This design was run with modified .lib files in place of the original ASAP7 PDK's. Gate delays, capacitances and power were changed (see the excerpt below), so these are not the results of the original ASAP7. The PDK's .lef, .gds and wire RC files are unchanged.

$ cat src/rtl/serial_code_pkg.sv
// Shared definitions for the keypad-unlock serial code transmitter.
// Optional odd-parity trailer bit is enabled by defining SERIAL_CODE_PARITY_EN.
package serial_code_pkg;

    localparam logic [1:0] ST_IDLE = 2'd0;
    localparam logic [1:0] ST_SEND = 2'd1;
    localparam logic [1:0] ST_GAP  = 2'd2;
    localparam logic [1:0] ST_DONE = 2'd3;

    typedef enum logic [1:0] {
        IDLE = ST_IDLE,
        SEND = ST_SEND,
        GAP  = ST_GAP,
        DONE = ST_DONE
    } state_t;

    localparam logic [4:0] DEFAULT_CODE = 5'b01001;
    localparam logic       IDLE_LEVEL   = 1'b1;

`ifdef SERIAL_CODE_PARITY_EN
    localparam bit PARITY_EN = 1'b1;
`else
    localparam bit PARITY_EN = 1'b0;
`endif

    // Number of bits in one frame: the code plus an optional parity bit.
    function automatic int frame_len(input int code_w, input bit parity_en);
        return parity_en ? code_w + 1 : code_w;
    endfunction

endpackage

$ cat src/rtl/serial_bit_timer.sv
// Bit-period timer: tick marks the last clock cycle of each bit period.
// Holding clear forces the count back to the start of a period.
module serial_bit_timer #(
    parameter int BIT_CYC = 4
) (
    input  logic clk,
    input  logic reset,
    input  logic clear,
    output logic tick
);

    localparam int              CNT_W    = (BIT_CYC > 1) ? $clog2(BIT_CYC) : 1;
    localparam logic [CNT_W-1:0] CNT_LAST = CNT_W'(BIT_CYC - 1);

    logic [CNT_W-1:0] cnt;

    assign tick = (cnt == CNT_LAST);

    // Count cycles within a bit period, wrapping after the last one.
    always_ff @(posedge clk or posedge reset) begin
        if (reset) begin
            cnt <= '0;
        end else if (clear || tick) begin
            cnt <= '0;
        end else begin
            cnt <= cnt + 1'b1;
        end
    end

endmodule

$ cat src/rtl/serial_code_tx.sv
// Bit-serial transmitter for the keypad-unlock code: sends the stored code
// MSB-first on a_out, optionally repeated with idle-high gaps between frames.
// Define SERIAL_CODE_PARITY_EN to append an odd-parity bit to each frame.
module serial_code_tx
    import serial_code_pkg::*;
#(
    parameter int                CODE_W       = 5,
    parameter logic [CODE_W-1:0] DEFAULT_CODE = CODE_W'(serial_code_pkg::DEFAULT_CODE),
    parameter int                BIT_CYC      = 4,
    parameter int                GAP_BITS     = 2
) (
    input  logic              clk,
    input  logic              reset,
    input  logic              start,
    input  logic              abort,
    input  logic              code_load,
    input  logic [CODE_W-1:0] code_in,
    input  logic [3:0]        repeat_n,
    output logic              a_out,
    output logic              busy,
    output logic              done
);

    localparam int FRAME_LEN = frame_len(CODE_W, PARITY_EN);
    localparam int IDX_W     = $clog2(FRAME_LEN);
    localparam int GAP_W     = (GAP_BITS > 1) ? $clog2(GAP_BITS) : 1;

    localparam logic [IDX_W-1:0] IDX_MSB  = IDX_W'(FRAME_LEN - 1);
    localparam logic [GAP_W-1:0] GAP_LAST = GAP_W'(GAP_BITS - 1);

    state_t               state;
    logic [CODE_W-1:0]    code_reg;
    logic [CODE_W-1:0]    load_code;
    logic [FRAME_LEN-1:0] frame_reg;
    logic [FRAME_LEN-1:0] load_frame;
    logic [IDX_W-1:0]     idx;
    logic [GAP_W-1:0]     gap_cnt;
    logic [3:0]           rep_cnt;
    logic                 tick;
    logic                 timer_clear;
    logic                 accepting;

    assign accepting = (state == IDLE) || (state == DONE);

    // A load in the same cycle as start is forwarded into the frame.
    assign load_code = code_load ? code_in : code_reg;

    if (PARITY_EN) begin : g_parity
        assign load_frame = {load_code, ~^load_code};
    end else begin : g_no_parity
        assign load_frame = load_code;
    end

    // Holding the timer clear outside SEND/GAP means every SEND/GAP entry from
    // IDLE/DONE starts a fresh period; SEND<->GAP moves happen on a tick, where
    // the timer has just wrapped.
    assign timer_clear = accepting;

    serial_bit_timer #(
        .BIT_CYC (BIT_CYC)
    ) u_timer (
        .clk   (clk),
        .reset (reset),
        .clear (timer_clear),
        .tick  (tick)
    );

    assign a_out = (state == SEND) ? frame_reg[idx] : IDLE_LEVEL;
    assign busy  = (state == SEND) || (state == GAP);
    assign done  = (state == DONE);

    // Code register: writable only while no transmission is in progress.
    always_ff @(posedge clk or posedge reset) begin
        if (reset) begin
            code_reg <= DEFAULT_CODE;
        end else if (accepting && code_load) begin
            code_reg <= code_in;
        end
    end

    // Frame sequencing: bit index, gap length and repetition count.
    always_ff @(posedge clk or posedge reset) begin
        if (reset) begin
            state     <= IDLE;
            frame_reg <= '0;
            idx       <= '0;
            gap_cnt   <= '0;
            rep_cnt   <= '0;
        end else begin
            case (state)
                IDLE, DONE: begin
                    if (start) begin
                        state     <= SEND;
                        frame_reg <= load_frame;
                        idx       <= IDX_MSB;
                        rep_cnt   <= repeat_n;
                    end else begin
                        state <= IDLE;
                    end
                end
                SEND: begin
                    if (abort) begin
                        state <= IDLE;
                    end else if (tick) begin
                        if (idx == '0) begin
                            if (rep_cnt != 4'd0) begin
                                state   <= GAP;
                                rep_cnt <= rep_cnt - 1'b1;
                                gap_cnt <= '0;
                            end else begin
                                state <= DONE;
                            end
                        end else begin
                            idx <= idx - 1'b1;
                        end
                    end
                end
                GAP: begin
                    if (abort) begin
                        state <= IDLE;
                    end else if (tick) begin
                        if (gap_cnt == GAP_LAST) begin
                            state <= SEND;
                            idx   <= IDX_MSB;
                        end else begin
                            gap_cnt <= gap_cnt + 1'b1;
                        end
                    end
                end
                default: begin
                    state <= IDLE;
                end
            endcase
        end
    end

endmodule

$ cat config.mk
export PLATFORM = asap7
export DESIGN_NAME = serial_code_tx
export DESIGN_NICKNAME = d
export VERILOG_FILES = /design/src/rtl/serial_code_pkg.sv /design/src/rtl/serial_bit_timer.sv /design/src/rtl/serial_code_tx.sv
export SDC_FILE = /design/constraint.sdc
export NUM_CORES = 1
export LEC_CHECK = 0
export BUFFER_PORTS_ARGS = -buffer_cell BUFx2_ASAP7_75t_R
export CAP_MARGIN = 0
export CORE_MARGIN = 2
export CORE_UTILIZATION = 58
export CORNER = WC
export DETAILED_ROUTE_END_ITERATION = 12
export MAX_ROUTING_LAYER = M5
export PLACE_DENSITY_LB_ADDON = 0.3
export SLEW_MARGIN = 15
export SYNTH_ARGS = -nofsm -noshare
export SYNTH_HDL_FRONTEND = slang
export SYNTH_SLANG_ARGS = --single-unit
export WC_NLDM_LIB_FILES = /design/modified/asap7sc7p5t_AO_RVT_SS_nldm_211120.lib /design/modified/asap7sc7p5t_INVBUF_RVT_SS_nldm_220122.lib /design/modified/asap7sc7p5t_OA_RVT_SS_nldm_211120.lib /design/modified/asap7sc7p5t_SIMPLE_RVT_SS_nldm_211120.lib /design/modified/asap7sc7p5t_SEQ_RVT_SS_nldm_220123.lib
$ cat constraint.sdc
# times in ps, capacitances in fF
create_clock -name clk -period 299 [get_ports clk]
set_input_delay 29.9 -clock clk [delete_from_list [all_inputs] [get_ports clk]]
set_output_delay 29.9 -clock clk [all_outputs]
set_load 3 [all_outputs]
$ cat asap7_excerpts/config.mk
# From asap7/config.mk (excerpt)
# A value set with ?= is a default, which the design's own settings replace.
export DONT_USE_CELLS          = *x1p*_ASAP7* *xp*_ASAP7*
export DONT_USE_CELLS          += SDF* ICG*
export PLACE_DENSITY ?= 0.60
export MIN_ROUTING_LAYER       ?= M2
export MIN_CLK_ROUTING_LAYER   ?= M4
export MAX_ROUTING_LAYER       ?= M7
$ cat asap7_excerpts/tech.lef
# From asap7/lef/asap7_tech_1x_201209.lef (excerpt)
LAYER M2
  TYPE ROUTING ;
  DIRECTION HORIZONTAL ;
  WIDTH 0.018 ;
  PITCH 0.045 0.036 ;
END M2
LAYER M3
  TYPE ROUTING ;
  DIRECTION VERTICAL ;
  PITCH 0.036 ;
  WIDTH 0.018 ;
END M3
LAYER M4
  TYPE ROUTING ;
  DIRECTION HORIZONTAL ;
  PITCH 0.048 ;
  WIDTH 0.024 ;
END M4
LAYER M5
  TYPE ROUTING ;
  DIRECTION VERTICAL ;
  PITCH 0.048 ;
  WIDTH 0.024 ;
END M5
LAYER M6
  TYPE ROUTING ;
  DIRECTION HORIZONTAL ;
  PITCH 0.064 ;
  WIDTH 0.032 ;
END M6
LAYER M7
  TYPE ROUTING ;
  DIRECTION VERTICAL ;
  PITCH 0.064 ;
  WIDTH 0.032 ;
  TYPE ROUTING ;
  DIRECTION VERTICAL ;
END M7
# From asap7/lef/asap7sc7p5t_28_R_1x_220121a.lef (excerpt)
SITE asap7sc7p5t
  CLASS CORE ;
  SIZE 0.054 BY 0.270 ;
END asap7sc7p5t
$ cat asap7_excerpts/setRC.tcl
# From asap7/setRC.tcl (excerpt)
# kohm/um and fF/um, for estimates until the routed wires are extracted.
set_layer_rc -layer M2 -resistance 4.62311E-02 -capacitance 1.84542E-01
set_layer_rc -layer M3 -resistance 3.63251E-02 -capacitance 1.53955E-01
set_layer_rc -layer M4 -resistance 2.03083E-02 -capacitance 1.89434E-01
set_layer_rc -layer M5 -resistance 1.93005E-02 -capacitance 1.71593E-01
set_layer_rc -layer M6 -resistance 1.18619E-02 -capacitance 1.76146E-01
set_layer_rc -layer M7 -resistance 1.25311E-02 -capacitance 1.47030E-01
set_wire_rc -signal -resistance 3.23151E-02 -capacitance 1.73323E-01
set_wire_rc -clock -resistance 5.13971E-02 -capacitance 1.44549E-01
$ cat asap7_excerpts/modified/cells.lib
/* Modified .lib (not the original ASAP7 values) */
/* Excerpt of the modified library that the flow read. It holds, for a selection of cell families,
   the type with the most instances after synthesis (run 1). It also covers part of the worst setup
   path after layout (run 1). Some of that path's arcs have their delay table, with only the index
   points near the path's slews and loads. Where several tables fit an arc's edges, the slowest sets
   its delay; tables that set no delay on this path are left out. The other tables are samples, cut
   to their first index points. All files have the units and conditions of the first. Everything
   else is left out. */
/* /design/modified/asap7sc7p5t_AO_RVT_SS_nldm_211120.lib (modified) */
library (asap7sc7p5t_AO_RVT_SS_nldm_211120) {
  delay_model : table_lookup;
  capacitive_load_unit (1,ff);
  leakage_power_unit : "1pW";
  time_unit : "1ps";
  voltage_unit : "1V";
  nom_voltage : 0.63;
  lu_table_template (delay_template_7x7_x1) {
    variable_1 : input_net_transition;
    variable_2 : total_output_net_capacitance;
  }
  power_lut_template (power_template_7x7_x1) {
    variable_1 : input_transition_time;
    variable_2 : total_output_net_capacitance;
  }
  cell (AO32x1_ASAP7_75t_R) {
    area : 0.11664;
    pin (Y) {
      direction : output;
      function : "(A1 * A2 * A3) + (B1 * B2)";
      max_capacitance : 46.08;
      timing () {
        related_pin : "B2";
        timing_sense : positive_unate;
        timing_type : combinational;
        when : "(A1 * A2 * !A3 * B1)";
        cell_fall (delay_template_7x7_x1) {
          index_1 ("10, 20");
          index_2 ("0.72, 1.44");
          values ( \
            "42.2257, 47.1646", \
            "44.739, 49.781" \
          );
        }
      }
    }
    pin (A1) {
      direction : input;
      capacitance : 0.480987;
    }
    pin (A2) {
      direction : input;
      capacitance : 0.39434;
    }
    pin (A3) {
      direction : input;
      capacitance : 0.444089;
    }
    pin (B1) {
      direction : input;
      capacitance : 0.427854;
    }
    pin (B2) {
      direction : input;
      capacitance : 0.384287;
    }
  }
  cell (AOI21x1_ASAP7_75t_R) {
    area : 0.11664;
    leakage_power () {
      value : 1085.26;
    }
    pin (Y) {
      direction : output;
      function : "(!A1 * !B) + (!A2 * !B)";
      max_capacitance : 23.04;
      internal_power () {
        related_pin : "B";
        when : "(!A1 * !A2)";
        rise_power (power_template_7x7_x1) {
          index_1 ("5, 10, 20");
          index_2 ("0.36, 0.72, 1.44");
          values ( \
            "0.154502, 0.156394, 0.158234", \
            "0.151839, 0.152843, 0.155447", \
            "0.148766, 0.149754, 0.150905" \
          );
        }
      }
    }
    pin (A1) {
      direction : input;
      capacitance : 1.06033;
    }
    pin (A2) {
      direction : input;
      capacitance : 0.911913;
    }
    pin (B) {
      direction : input;
      capacitance : 1.09834;
    }
  }
}
/* /design/modified/asap7sc7p5t_INVBUF_RVT_SS_nldm_220122.lib (modified) */
library (asap7sc7p5t_INVBUF_RVT_SS_nldm_211120) {
  lu_table_template (delay_template_7x7_x1) {
    variable_1 : input_net_transition;
    variable_2 : total_output_net_capacitance;
  }
  cell (BUFx6f_ASAP7_75t_R) {
    area : 0.1458;
    leakage_power () {
      value : 3394.63;
    }
    pin (Y) {
      direction : output;
      function : "A";
      max_capacitance : 184.32;
      timing () {
        related_pin : "A";
        timing_sense : positive_unate;
        timing_type : combinational;
        cell_fall (delay_template_7x7_x1) {
          index_1 ("10, 20");
          index_2 ("2.88, 5.76");
          values ( \
            "18.4873, 20.9095", \
            "21.03, 23.5005" \
          );
        }
      }
    }
    pin (A) {
      direction : input;
      capacitance : 1.26474;
    }
  }
  cell (INVx1_ASAP7_75t_R) {
    area : 0.04374;
    leakage_power () {
      value : 735.444;
    }
    pin (Y) {
      direction : output;
      function : "!A";
      max_capacitance : 46.08;
      timing () {
        related_pin : "A";
        timing_sense : negative_unate;
        timing_type : combinational;
        cell_rise (delay_template_7x7_x1) {
          index_1 ("5, 10");
          index_2 ("0.72, 1.44");
          values ( \
            "5.36546, 7.89658", \
            "6.32097, 8.86955" \
          );
        }
      }
    }
    pin (A) {
      direction : input;
      capacitance : 0.700307;
    }
  }
}
/* /design/modified/asap7sc7p5t_OA_RVT_SS_nldm_211120.lib (modified) */
library (asap7sc7p5t_OA_RVT_SS_nldm_211120) {
  lu_table_template (delay_template_7x7_x1) {
    variable_1 : input_net_transition;
    variable_2 : total_output_net_capacitance;
  }
  cell (OA211x2_ASAP7_75t_R) {
    area : 0.11664;
    leakage_power () {
      value : 2424.3;
    }
    pin (Y) {
      direction : output;
      function : "(A1 * B * C) + (A2 * B * C)";
      max_capacitance : 92.16;
      timing () {
        related_pin : "B";
        timing_sense : positive_unate;
        timing_type : combinational;
        when : "(A1 * A2 * C)";
        cell_fall (delay_template_7x7_x1) {
          index_1 ("10, 20, 40");
          index_2 ("1.44, 2.88, 5.76");
          values ( \
            "53.2815, 59.3823, 68.9689", \
            "56.4201, 62.5183, 72.09", \
            "63.304, 69.3981, 79.016" \
          );
        }
      }
    }
    pin (A1) {
      direction : input;
      capacitance : 0.552072;
    }
    pin (A2) {
      direction : input;
      capacitance : 0.587312;
    }
    pin (B) {
      direction : input;
      capacitance : 0.445229;
    }
    pin (C) {
      direction : input;
      capacitance : 0.45769;
    }
  }
}
/* /design/modified/asap7sc7p5t_SIMPLE_RVT_SS_nldm_211120.lib (modified) */
library (asap7sc7p5t_SIMPLE_RVT_SS_nldm_211120) {
  lu_table_template (delay_template_7x7_x1) {
    variable_1 : input_net_transition;
    variable_2 : total_output_net_capacitance;
  }
  power_lut_template (power_template_7x7_x1) {
    variable_1 : input_transition_time;
    variable_2 : total_output_net_capacitance;
  }
  cell (AND3x1_ASAP7_75t_R) {
    area : 0.08748;
    leakage_power () {
      value : 1221.32;
    }
    pin (Y) {
      direction : output;
      function : "(A * B * C)";
      max_capacitance : 46.08;
      timing () {
        related_pin : "A";
        timing_sense : positive_unate;
        timing_type : combinational;
        cell_rise (delay_template_7x7_x1) {
          index_1 ("5, 10, 20");
          index_2 ("0.72, 1.44");
          values ( \
            "25.5668, 30.2177", \
            "26.5318, 31.1554", \
            "28.744, 33.3811" \
          );
        }
      }
    }
    pin (A) {
      direction : input;
      capacitance : 0.548668;
    }
    pin (B) {
      direction : input;
      capacitance : 0.511133;
    }
    pin (C) {
      direction : input;
      capacitance : 0.510343;
    }
  }
  cell (MAJx2_ASAP7_75t_R) {
    area : 0.13122;
    leakage_power () {
      value : 1775.83;
    }
    pin (Y) {
      direction : output;
      function : "(A * B) + (A * C) + (B * C)";
      max_capacitance : 92.16;
      timing () {
        related_pin : "A";
        timing_sense : positive_unate;
        timing_type : combinational;
        cell_rise (delay_template_7x7_x1) {
          index_1 ("5, 10, 20");
          index_2 ("1.44, 2.88");
          values ( \
            "19.3431, 22.9357", \
            "20.2736, 23.8562", \
            "22.2238, 25.7985" \
          );
        }
      }
    }
    pin (A) {
      direction : input;
      capacitance : 0.583674;
    }
    pin (B) {
      direction : input;
      capacitance : 1.09854;
    }
    pin (C) {
      direction : input;
      capacitance : 0.926752;
    }
  }
  cell (NAND2x1_ASAP7_75t_R) {
    area : 0.08748;
    leakage_power () {
      value : 887.313;
    }
    pin (Y) {
      direction : output;
      function : "(!A) + (!B)";
      max_capacitance : 46.08;
      timing () {
        related_pin : "B";
        timing_sense : negative_unate;
        timing_type : combinational;
        cell_fall (delay_template_7x7_x1) {
          index_1 ("40, 80");
          index_2 ("0.72, 1.44, 2.88");
          values ( \
            "9.69221, 12.4632, 16.8255", \
            "12.4067, 16.2079, 22.24" \
          );
        }
      }
      internal_power () {
        related_pin : "B";
        rise_power (power_template_7x7_x1) {
          index_1 ("5, 10");
          index_2 ("0.72, 1.44, 2.88");
          values ( \
            "0.128512, 0.132532, 0.135456", \
            "0.123234, 0.128267, 0.131753" \
          );
        }
      }
    }
    pin (A) {
      direction : input;
      capacitance : 0.943397;
    }
    pin (B) {
      direction : input;
      capacitance : 0.942933;
    }
  }
  cell (NOR2x1_ASAP7_75t_R) {
    area : 0.08748;
    leakage_power () {
      value : 960.296;
    }
    pin (Y) {
      direction : output;
      function : "(!A * !B)";
      max_capacitance : 46.08;
      timing () {
        related_pin : "A";
        timing_sense : negative_unate;
        timing_type : combinational;
        cell_rise (delay_template_7x7_x1) {
          index_1 ("5, 10, 20");
          index_2 ("0.72, 1.44");
          values ( \
            "10.598, 14.132", \
            "11.8384, 15.3987", \
            "13.9857, 17.5726" \
          );
        }
      }
    }
    pin (A) {
      direction : input;
      capacitance : 0.930803;
    }
    pin (B) {
      direction : input;
      capacitance : 0.946097;
    }
  }
  cell (OR2x2_ASAP7_75t_R) {
    area : 0.08748;
    pin (Y) {
      direction : output;
      function : "(A) + (B)";
      max_capacitance : 92.16;
      timing () {
        related_pin : "B";
        timing_sense : positive_unate;
        timing_type : combinational;
        cell_fall (delay_template_7x7_x1) {
          index_1 ("10, 20, 40");
          index_2 ("1.44, 2.88");
          values ( \
            "24.8205, 28.4237", \
            "26.7685, 30.3801", \
            "31.075, 34.6581" \
          );
        }
      }
    }
    pin (A) {
      direction : input;
      capacitance : 0.435191;
    }
    pin (B) {
      direction : input;
      capacitance : 0.447875;
    }
  }
  cell (OR3x1_ASAP7_75t_R) {
    area : 0.08748;
    leakage_power () {
      value : 1333.93;
    }
    pin (Y) {
      direction : output;
      function : "(A) + (B) + (C)";
      max_capacitance : 46.08;
    }
    pin (A) {
      direction : input;
      capacitance : 0.505245;
    }
    pin (B) {
      direction : input;
      capacitance : 0.470031;
    }
    pin (C) {
      direction : input;
      capacitance : 0.47051;
    }
  }
  cell (TIEHIx1_ASAP7_75t_R) {
    area : 0.04374;
    leakage_power () {
      value : 0.82382;
    }
    pin (H) {
      direction : output;
      function : "1";
    }
  }
  cell (XNOR2x2_ASAP7_75t_R) {
    area : 0.16038;
    leakage_power () {
      value : 2656.77;
    }
    pin (Y) {
      direction : output;
      function : "(A * B) + (!A * !B)";
      max_capacitance : 92.16;
      timing () {
        related_pin : "A";
        timing_sense : positive_unate;
        timing_type : combinational;
        when : "B";
        cell_rise (delay_template_7x7_x1) {
          index_1 ("5, 10");
          index_2 ("1.44, 2.88, 5.76");
          values ( \
            "30.6146, 36.2645, 46.0266", \
            "31.8851, 37.5371, 47.3001" \
          );
        }
      }
    }
    pin (A) {
      direction : input;
      capacitance : 0.875125;
    }
    pin (B) {
      direction : input;
      capacitance : 0.833027;
    }
  }
}
/* /design/modified/asap7sc7p5t_SEQ_RVT_SS_nldm_220123.lib (modified) */
library (asap7sc7p5t_SEQ_RVT_SS_nldm_220123) {
  lu_table_template (delay_template_7x7) {
    variable_1 : input_net_transition;
    variable_2 : total_output_net_capacitance;
  }
  power_lut_template (passive_power_template_7x1) {
    variable_1 : input_transition_time;
  }
  cell (DFFASRHQNx1_ASAP7_75t_R) {
    area : 0.37908;
    leakage_power () {
      value : 4444.87;
    }
    pin (QN) {
      direction : output;
      function : "IQN";
      max_capacitance : 46.08;
      timing () {
        related_pin : "CLK";
        timing_sense : non_unate;
        timing_type : rising_edge;
        cell_rise (delay_template_7x7) {
          index_1 ("40, 80");
          index_2 ("2.88, 5.76");
          values ( \
            "61.3334, 73.8338", \
            "67.4386, 79.9389" \
          );
        }
      }
    }
    pin (CLK) {
      direction : input;
      capacitance : 0.4904;
      internal_power () {
        when : "(!D * !RESETN * !SETN * !QN)";
        rise_power (passive_power_template_7x1) {
          index_1 ("5, 10");
          values ( \
            "0.108257, 0.107455" \
          );
        }
      }
    }
    pin (D) {
      direction : input;
      capacitance : 0.596426;
    }
    pin (RESETN) {
      direction : input;
      capacitance : 0.795548;
    }
    pin (SETN) {
      direction : input;
      capacitance : 1.15984;
    }
    ff (IQN,IQNN) {
      clear : "!SETN";
      clocked_on : "CLK";
      next_state : "!D";
      preset : "!RESETN";
    }
  }
}
The following results are with the modified .lib, not the original.
---- The excerpt's cells in the synthesized netlist (run 1) ----
cells by type
  cell type                      count  total area (µm²)
  DFFASRHQNx1                    22     8.340
  INVx1                          18     0.787
  NAND2x1                        13     1.137
  AOI21x1                        11     1.283
  OA211x2                        9      1.050
  OR3x1                          9      0.787
  NOR2x1                         8      0.700
  AND3x1                         6      0.525
  BUFx6f                         3      0.437
  AO32x1                         2      0.233
  OR2x2                          2      0.175
  XNOR2x2                        1      0.160
  MAJx2                          1      0.131
  TIEHIx1                        1      0.044
  types not in the excerpt (15)  36     3.922
  all cells                      142    19.712

---- Slew, load and delay along the final worst setup path (run 1) ----
Extracted parasitics: loads include the wires, and delays are computed at the effective capacitance, not at the whole load.
launch
  kind .................................... reg2out
  launch clock arrival .................... 54.2 ps
arcs
  cell type    arc        transitions   input wire delay (ps)  input slew (ps)  fanout  output load (fF)  arc delay (ps)
  DFFASRHQNx1  CLK -> QN  rise -> rise  0.0                    48.1             7       5.13              71.9
  NAND2x1      B -> Y     rise -> fall  0.9                    54.1             1       0.66              10.4
  OA211x2      B -> Y     fall -> fall  0.1                    11.3             1       1.02              51.9
  AO21x1       B -> Y     fall -> fall  0.1                    21.4             1       0.55              32.4
  AO32x1       B2 -> Y    fall -> fall  0.1                    12.7             1       0.71              42.8
  OR2x2        B -> Y     fall -> fall  0.1                    17.3             1       1.51              26.4
  BUFx6f       A -> Y     fall -> fall  0.2                    12.7             1       3.17              19.3
end of the path
  data arrival time ....................... 310.9 ps
  data required time ...................... 269.1 ps
  setup slack ............................. -41.8 ps

The following results are with the modified .lib, not the original.
==> results of run 1 <==
where the power goes:
group / internal, mW / leakage, nW / total, mW / switching [mW]
clock network: 0.00782 / 2.80 / 0.0314 / 0.0236
registers: 0.0577 / 59.4 / 0.0885 / 0.0308
logic: 0.0976 / 126 / 0.235 / 0.137
total: 0.163 / 188 / 0.355 / 0.191
worst min-delay path: stages:
cell     delay, ps
BUFx2           19
NOR2x1          13
AOI21x1         12
Yosys cell counts, drive strengths merged:
| library cell | count |
|---|---|
| AO21 | 9 |
| DFFASRHQN | 22 |
| NOR2 | 8 |
| AND3 | 6 |
| OR3 | 9 |
| TIEHI | 1 |
| OA211 | 9 |
| AOI21 | 11 |
| AOI211 | 1 |
| NAND2 | 13 |
| XOR2 | 1 |
| OR5 | 2 |
| AND2 | 4 |
| NAND3 | 2 |
| MAJ | 1 |
| OR2 | 2 |
| OAI22 | 3 |
| AO32 | 2 |
| OAI21 | 2 |
| INV | 19 |
| AND4 | 2 |
| OA21 | 6 |
| AO22 | 1 |
| BUF | 5 |
| XNOR2 | 1 |
cell type report:
class	instances	area (um2)
clock buffers	3	0.219
clock inverters	1	0.0729
fillers	141	6.50
inverters	19	0.846
multi-input cells	95	9.89
flip-flops and latches	22	8.34
well taps	40	1.17
tie cells	22	0.962
repair buffers	39	2.92
path summary, 6_finish.rpt:
check | from | endpoint | cells past startpoint
worst min-delay path | code_in[0] | code_reg[0] | 3
worst max-delay path | idx[0] | a_out | 6
max in group asynchronous | reset | rep_cnt[1] | 4
min in group asynchronous | reset | code_reg[1] | 3
worst min register to register | code_reg[1] | code_reg[1] | 1
worst max register to register | idx[0] | idx[1] | 7
per-stage QoR:
step	setup TNS, ps	setup WS [ps]	instances	hold WS, ps
6_report	-63.1	-41.8	241	2.54
5_1_grt	-77.7	-49.3	241	1.24
4_1_cts	-37.7	-37.7	234	0.171
3_5_place_dp	0	9.52	224	53.3
3_3_place_gp	0	17.5	224	51.6
2_1_floorplan	0	10.9	163	27.8
per-layer routing:
layer | share of wire | vias to the layer above
M3 | 0.50 | 98
M5 | 0.047 | 0
M7 | 0 | -
M1 | - | 586
M6 | 0 | 0
M4 | 0.11 | 14
M2 | 0.33 | 821
cells by family after synthesis:
logic type | Yosys count
simple gates | 48
compound gates | 44
buf+inv | 24
flops | 22
xor+xnor | 2
fa+ha+maj | 1
other cells | 1
timing repair:
action                     in CTS  in global routing
hold endpoints to repair        7                  3
gates resized for setup         3                  0
setup endpoints to repair       1                  3
pin swaps                       1                  2
setup buffers                   3                  4
hold buffers                    3                  3
==> flow_summary.ini, run 1 <==
[yosys]
sequential_to_total_area_share_from_yosys_stat = 0.423
synth_simple_gate_area_frac = 0.226
mappedNetlistArea_um2 = 19.7
synth_compound_gate_area_share = 0.252
synth_area_leader_cell = DFFASRHQNx1
postSynthAreaPerCell_um2 = 0.139
yosysTopAreaCellShare = 0.423
number_of_warnings_printed_during_yosys_synthesis = 1
yosys.area_share.xor_xnor = 0.0163
synth_cells = 142
synth.area.top_cells = DFFASRHQNx1 42%, AOI21x1 6.5%, NAND2x1 5.8%
largest_family_of_logic_cells_by_synthesized_area = compound AO/OA/AOI/OAI gates
yosys.area_share.adder = 0.00666
synthesis_stage_register_bit_count = 22
synthDistinctLibCells = 29

[route]
routed-via-count = 1519
m3_length_um = 193
detail_routed_net_length_per_standard_cell_um = 1.59
m4RoutedLength_um = 44
detail_route.wirelength_um = 384
final_antenna_net_count = 0
drt_drc_violations_left = 0
drtIter0Drc = 51
wl_m2_um = 128
detail_route.first_pass.iterations = 2
routed_via_density = 6.30

[power_and_ir_drop]
report.power.total_mw = 0.355
power.density_cell_area_mw_per_mm2 = 14500
p_leak_nw = 188
peak_supply_drop_v = 0.0114

[grt]
gr-usage-m4 = 0.0190
groute.layer.m3.usage = 0.0975
gr-max-usage-layer = M3
grt_util_m2 = 0.0964
global_route_wire_length_before_repair_um = 617
grt_remaining_overflow = 0
pin_count_of_the_biggest_net_entering_global_routing = 14
grt_pass1_vias = 1405
track_usage = 0.0621

[sta]
tightestPinTransition_ps = 95.9
timing.slew.headroom = 0.700
timing.final.hold_violations = 0
finalMaxSlewViolations = 0
fin_ws_ps = -41.8
max_frequency_mhz = 2930
finalClockSkew_ps = 5.74
rsz0062_at_grt = true
setup-violations-final = 2
final_min_period_over_clock_period = 1.14
period_needed_ps = 341

[worst_hold_path]
hold_path.class = in2reg

[flow_run]
cap_viol_max_count = 0

[layout]
finish.instance_area_um2 = 24.4
mostFrequentLayoutCell = BUFx2
n_antenna_cell = 0
layout.cells.most_common_list = 41 x BUFx2, 22 x DFFASRHQNx1, 22 x TIEHIx1
layout-drive-gt1-share = 0.358
fin_util = 0.790
area_delta_synth_final_pct = 23.8
fin_nets = 216

[worst_setup_path]
endpoint_kind = output port
cp_top_family = compound AO/OA/AOI/OAI gates
worstPathCellList = NAND2x1 -> OA211x2 -> AO21x1 -> AO32x1 -> OR2x2 -> BUFx6f
timing.reg2reg.setup_slack_ps = -21
worst-path-buf-inv = 1
timing.critical_path.fanout_max = 7
arrival_ps = 311
timing.setup.critical_path_class = reg2out
cp_data_required_time_ps = 269
critical_path_s_largest_stage_delay_ps = 72
worst_setup_path_start_kind = flip-flop
crit_slowest_cell = DFFASRHQNx1

[clocking]
clock_latency_ps = 54
cts-buffers-inserted = 3
h-tree-depth = 1
clock-root-buffer = BUFx2
clock_tree_from_tritoncts = done
cts.path.max_buffers = 2
cts.clk_slew.worst_paths_ps = 48
clkSinkCount = 22

[floorplanning]
starting_density = 0.638
coreArea_um2 = 30.9
die_area_um2 = 96.6
fp.dieW_um = 9.83
vertical_die_dimension_um = 9.83
num_io_pins = 17
fp_rows = 20

[placement]
buffer_ports.inserted = 16
gpl.final_weighted_congestion = 0.575
placed_area_um2 = 23.1
detailed_place_hpwl_um = 296

[outcome]
outcome = complete, but fails checks
failed_checks = negative setup slack
No activity file was read; power rests on OpenSTA's default activity.
==> run 2: changes to the inputs <==
- CORE_MARGIN: 2 -> default
The following results are with the modified .lib, not the original.
==> run 2 against run 1 <==
Net effect: the flow still finishes with violations (negative setup slack); final cell count decreased by 1.7%; total power decreased by 1.1%; routed wire length decreased by 8.1%; register-to-register slack improved by 30 ps; fmax increased by 3.0%; critical path type unchanged; critical endpoint unchanged; largest cell class unchanged.
==> flow_summary.ini, run 2 (same netlist as run 1, synthesis figures left out) <==
[route]
m3_length_um = 180
drt_drc_violations_left = 0
m4RoutedLength_um = 28
wl_m2_um = 129
drtIter0Drc = 54
detail_route.first_pass.iterations = 2
top_layer_used = M5
detail_routed_net_length_per_standard_cell_um = 1.49
final_antenna_net_count = 0
detail_route.wirelength_um = 353
routed-via-count = 1495
routed_via_density = 6.31

[grt]
global_route_wire_length_before_repair_um = 612
grt_pass1_vias = 1394
pin_count_of_the_biggest_net_entering_global_routing = 18
grt_remaining_overflow = 0
track_usage = 0.101

[power_and_ir_drop]
comb_power_share = 0.664
netSwitchingPower_mw = 0.189
peak_supply_drop_v = 0.0109
report.power.total_mw = 0.351
pwr-share-seq = 0.246
internal_power_mw = 0.162
power.density_cell_area_mw_per_mm2 = 14500
power.share.clock = 0.090
p_leak_nw = 186
power.share.switching = 0.539

[sta]
fin_ws_ps = -31.8
setup-violations-final = 1
rsz0062_at_grt = true
final_min_period_over_clock_period = 1.11
max_frequency_mhz = 3020
timing.slew.headroom = 0.584
finalMaxSlewViolations = 0
setup-tns-final_ps = -31.8
timing.final.hold_violations = 0
tightestPinTransition_ps = 133
period_needed_ps = 331
finalClockSkew_ps = 6.74

[worst_setup_path]
worst_setup_path_start_kind = flip-flop
endpoint_kind = output port
worst-r2r-cell-count = 7
timing.setup.critical_path_class = reg2out
cp_data_required_time_ps = 269
timing.critical_path.fanout_max = 6
arrival_ps = 301

[floorplanning]
die_area_um2 = 61.3
coreArea_um2 = 32.8
starting_density = 0.602
vertical_die_dimension_um = 7.83
fp_rows = 21
num_io_pins = 17
fp.dieW_um = 7.83

[worst_hold_path]
hold_path.class = in2reg
min_delay_path_depth = 3

[clocking]
cts-buffers-inserted = 3
cts.path.max_buffers = 2
cts.clk_slew.worst_paths_ps = 50
clkSinkCount = 22
clock-root-buffer = BUFx2
clock_latency_ps = 55
h-tree-depth = 1
clock_tree_from_tritoncts = done

[layout]
fin_nets = 210
area_delta_synth_final_pct = 22.3
n_antenna_cell = 0
layout.cells.most_common_list = 33 x BUFx2, 22 x DFFASRHQNx1, 22 x TIEHIx1
layout-drive-gt1-share = 0.333
multiInputGateArea_um2 = 9.97
area.sequential_um2 = 8.34
post_route_insts_no_fill = 237
finish.instance_area_um2 = 24.1
mostFrequentLayoutCell = BUFx2
number_of_fill_cells_in_the_layout = 182

[outcome]
failed_checks = negative setup slack
outcome = complete, but fails checks

[placement]
gpl.final_weighted_congestion = 0.521
dpl_worst_slack_ps = 14.4
buffer_ports.inserted = 16
dpl.cell_count = 225
detailed_place_hpwl_um = 276
placed_area_um2 = 23.1

[flow_run]
cap_viol_max_count = 0
-- run 2: cell types whose count changed in the layout (fill, tap and decap cells not counted) --
cell and change:
BUFx6f +1, BUFx2 -8, OR3x1 +1
-- run 2: routing by layer --
| layer | up-vias | GRT usage |
|---|---|---|
| M5 | 0 | 0.0281 |
| M7 | - | - |
| M4 | 17 | 0.0153 |
| M3 | 91 | 0.162 |
| M2 | 811 | 0.174 |
| M1 | 576 | - |
| M6 | 0 | - |
-- run 2: area by class of cell --
class	instances	area share
timing repair buffer	32	0.103
clock inverter	1	0.00302
tie	22	0.0399
multi-input combinational	96	0.414
tap	42	0.0508
sequential	22	0.346
inverter	19	0.0351
clock buffer	3	0.00907
-- run 2: path summary, 6_finish.rpt --
kind / startpoint / to / slack (ps)
worst min-delay path: code_in[4] / code_reg[4] / 1
worst max register to register: idx[0] / rep_cnt[2] / 9
max in group asynchronous: reset / idx[1] / 205
min in group asynchronous: reset / rep_cnt[3] / 9
worst max-delay path: idx[0] / a_out / -32
worst min register to register: code_reg[2] / code_reg[2] / 52
-- run 2: timing repair --
action | in CTS | in global routing
resized for setup | 3 | 0
endpoints found under the setup margin | 1 | 4
pin swaps | 1 | 1
gates cloned | 0 | 1
hold buffers | 2 | 2
setup buffers | 3 | 0
hold endpoints to repair | 2 | 2
-- run 2: worst max-delay path, stage by stage (launching register included) --
cell and delay [ps]:
DFFASRHQNx1 69, NAND2x1 10, OA211x2 49, AO21x1 32, AO32x1 40, OR2x2 26
BUFx6f 19
-- run 2: stage by stage --
stage,utilization,hold slack [ps]
floorplan,-,27.8
global placement,0.706,51.8
detailed placement,0.706,52.8
CTS,0.729,0.754
global route,0.736,0.626
finish,0.736,1.34
-- run 2: power by group through the flow --
stage               logic [mW]  clock network [mW]  registers, mW
floorplan                0.196                   0         0.0851
global placement         0.215                   0         0.0879
detailed placement       0.220                   0         0.0893
CTS                      0.230              0.0320         0.0863
global route             0.245              0.0338         0.0889
finish                   0.233              0.0315         0.0863
==> run 3: changes to the inputs <==
- ABC_AREA: default -> 1
- CORE_UTILIZATION: 58 -> 59
The following results are with the modified .lib, not the original.
==> run 3 against run 2 <==
Net effect: the run now ends clean; final cell count is 17% higher; sequential share of layout area fell by 4.0 points; largest power group unchanged; critical endpoint unchanged; die area up 14%; fmax grew 18%; worst hold slack improved by 3.6 ps; clock skew grew 0.24 ps; total power is 15% higher; largest cell class unchanged; clock power is essentially flat; area after synthesis up 22%.
==> flow_summary.ini, run 3 <==
[yosys]
sequential_to_total_area_share_from_yosys_stat = 0.348
synthDistinctLibCells = 20
synth_area_leader_cell = DFFASRHQNx1
postSynthAreaPerCell_um2 = 0.124
synth_flop_cell = DFFASRHQNx1
yosys.area_share.xor_xnor = 0.00668
mappedNetlistArea_um2 = 24.0
synth-async-reset-ratio = 1.00
synthesis_stage_register_bit_count = 22
synth_common_cells = 79 x NAND2x1, 25 x INVx1, 22 x DFFASRHQNx1
yosys.area_share.adder = 0.00547
synth.area.top_cells = DFFASRHQNx1 35%, NAND2x1 29%, NAND3x1 8.0%
synth_cells = 194
synth.most_common_cell = NAND2x1
yosysTopAreaCellShare = 0.348
number_of_warnings_printed_during_yosys_synthesis = 1
synth_compound_gate_area_share = 0.0826
synth_simple_gate_area_frac = 0.473
largest_family_of_logic_cells_by_synthesized_area = simple AND/OR/NAND/NOR gates

[clocking]
cts.clk_slew.worst_paths_ps = 50
clock_latency_ps = 55
clkSinkCount = 22
cts.path.max_buffers = 2
post_cts_resize_count = 0
clock-root-buffer = BUFx2
h-tree-depth = 1
cts-buffers-inserted = 3
post_cts_setup_buffer_count = 0
cts-hold-fix-buffers = 0
clock_tree_from_tritoncts = done

[layout]
layout-drive-gt1-share = 0.203
mostFrequentLayoutCell = NAND2x1
n_antenna_cell = 0
fin_nets = 247
post_route_insts_no_fill = 278
area_delta_synth_final_pct = 13.5
number_of_fill_cells_in_the_layout = 219
layout.cells.most_common_list = 79 x NAND2x1, 25 x INVx1, 22 x DFFASRHQNx1, 22 x TIEHIx1, 20 x BUFx2

[floorplanning]
vertical_die_dimension_um = 8.38
starting_density = 0.612
coreArea_um2 = 39.2
fp_rows = 23
die_area_um2 = 70.2
num_io_pins = 17
fp.dieW_um = 8.38

[sta]
timing.slew.headroom = 0.601
timing.final.hold_violations = 0
finalClockSkew_ps = 6.98
period_needed_ps = 281
rsz0062_at_grt = false
tightestPinTransition_ps = 128
setup-violations-final = 0
final_min_period_over_clock_period = 0.939
finalMaxSlewViolations = 0
max_frequency_mhz = 3560
setup-tns-final_ps = 0

[worst_setup_path]
worst_setup_path_start_kind = flip-flop
worstPathCellList = INVx1 -> NOR2x1 -> OAI21x1 -> NAND2x1 -> NAND2x1 -> NAND3x1 -> BUFx2
cp_data_required_time_ps = 269
worst-path-buf-inv = 2
endpoint_kind = output port
critical_path_s_largest_stage_delay_ps = 80
timing.critical_path.fanout_max = 6
arrival_ps = 251
crit_slowest_cell = DFFASRHQNx1
cp_top_family = flip-flops
timing.setup.critical_path_class = reg2out
critical-path-top-cell-by-count = NAND2x1

[route]
final_antenna_net_count = 0
routed-via-count = 1519
detail_routed_net_length_per_standard_cell_um = 1.21
detail_route.first_pass.iterations = 2
detail_route.wirelength_um = 335
routed_via_density = 5.46
drt_drc_violations_left = 0
drtIter0Drc = 21

[outcome]
outcome = complete, no violations

[grt]
track_usage = 0.0857
grt_remaining_overflow = 0
grt_pass1_vias = 1452
pin_count_of_the_biggest_net_entering_global_routing = 17
global_route_wire_length_before_repair_um = 583

[power_and_ir_drop]
peak_supply_drop_v = 0.00460
power.density_cell_area_mw_per_mm2 = 14800
p_leak_nw = 193

[placement]
buffer_ports.inserted = 16
dpl.cell_count = 274
detailed_place_hpwl_um = 274
gpl.final_weighted_congestion = 0.536

[worst_hold_path]
hold_path.class = in2reg

[flow_run]
cap_viol_max_count = 0
==> run 3: cell types whose count changed in the layout (fill, tap and decap cells not counted), sizes merged, moves of 6 or more <==
cell	before	now
NOR2	8	14
AND3	6	0
BUF	35	20
INV	20	31
OR3	10	3
NAND2	13	84
AOI21	11	0
OA211	9	0
NAND3	2	12
==> run 3: routing by layer <==
metal | share of wire | wire length, um | track usage | up-vias
M1 | - | - | - | 636
M7 | 0 | 0 | - | -
M4 | 0.075 | 25 | 0.0162 | 12
M6 | 0 | 0 | - | 0
M3 | 0.47 | 156 | 0.130 | 55
M2 | 0.43 | 144 | 0.156 | 816
M5 | 0.024 | 8 | 0.0195 | 0
==> run 3: worst paths after layout <==
| check | cells past startpoint | slack [ps] | from | to |
|---|---|---|---|---|
| max reg2reg | 9 | 54 | state[0] | rep_cnt[3] |
| min in group asynchronous | 2 | 9 | reset | idx[1] |
| min reg2reg | 3 | 56 | gap_cnt | gap_cnt |
| max | 7 | 18 | idx[0] | a_out |
| max in group asynchronous | 3 | 209 | reset | code_reg[2] |
| min | 5 | 5 | repeat_n[3] | rep_cnt[3] |
==> run 3: worst register-to-register path: stages, from the launching register on <==
cell and delay (ps):
DFFASRHQNx1 75, INVx2 20, NAND2x2 22, INVx4 20, NAND2x1 16, NAND2x1 20, INVx2 15, NAND2x1 24
NAND2x1 11, NAND2x1 9
==> run 3: cell type report <==
type                    count  area (um2)  share of cell area
multi-input cells         137        13.6               0.500
inverters                  30        1.44              0.0530
clock inverters             1      0.0729             0.00268
flip-flops and latches     22        8.34               0.306
repair buffers             17        1.24              0.0455
well taps                  46        1.34              0.0493
clock buffers               3       0.219             0.00803
tie cells                  22       0.962              0.0353
==> run 3: cells by family after synthesis <==
logic type / Yosys count
DFF: 22
adders and majority gates: 1
and+or+nand+nor: 115
xor gates and xnor gates: 1
other: 1
buffers and inverters: 34
AOI/OAI and AO/OA: 20
==> run 3: report_power, final <==
part / internal, mW / switching [mW] / total [mW]
logic: 0.0906 / 0.185 / 0.275
registers: 0.0582 / 0.0370 / 0.0953
clock network: 0.00782 / 0.0236 / 0.0314
==> run 3: per-stage QoR <==
step,utilization,instance area [um2],power (mW),hold slack (ps),setup slack (ps)
3_5_place_dp,0.687,26.9,0.372,57.8,60.1
5_1_grt,0.694,27.2,0.424,3.50,6.67
4_1_cts,0.694,27.2,0.405,3.13,16.0
2_1_floorplan,-,24.9,0.351,46.5,73.4
3_3_place_gp,0.687,26.9,0.370,57.5,64.1
6_report,0.694,27.2,0.402,4.97,18.2
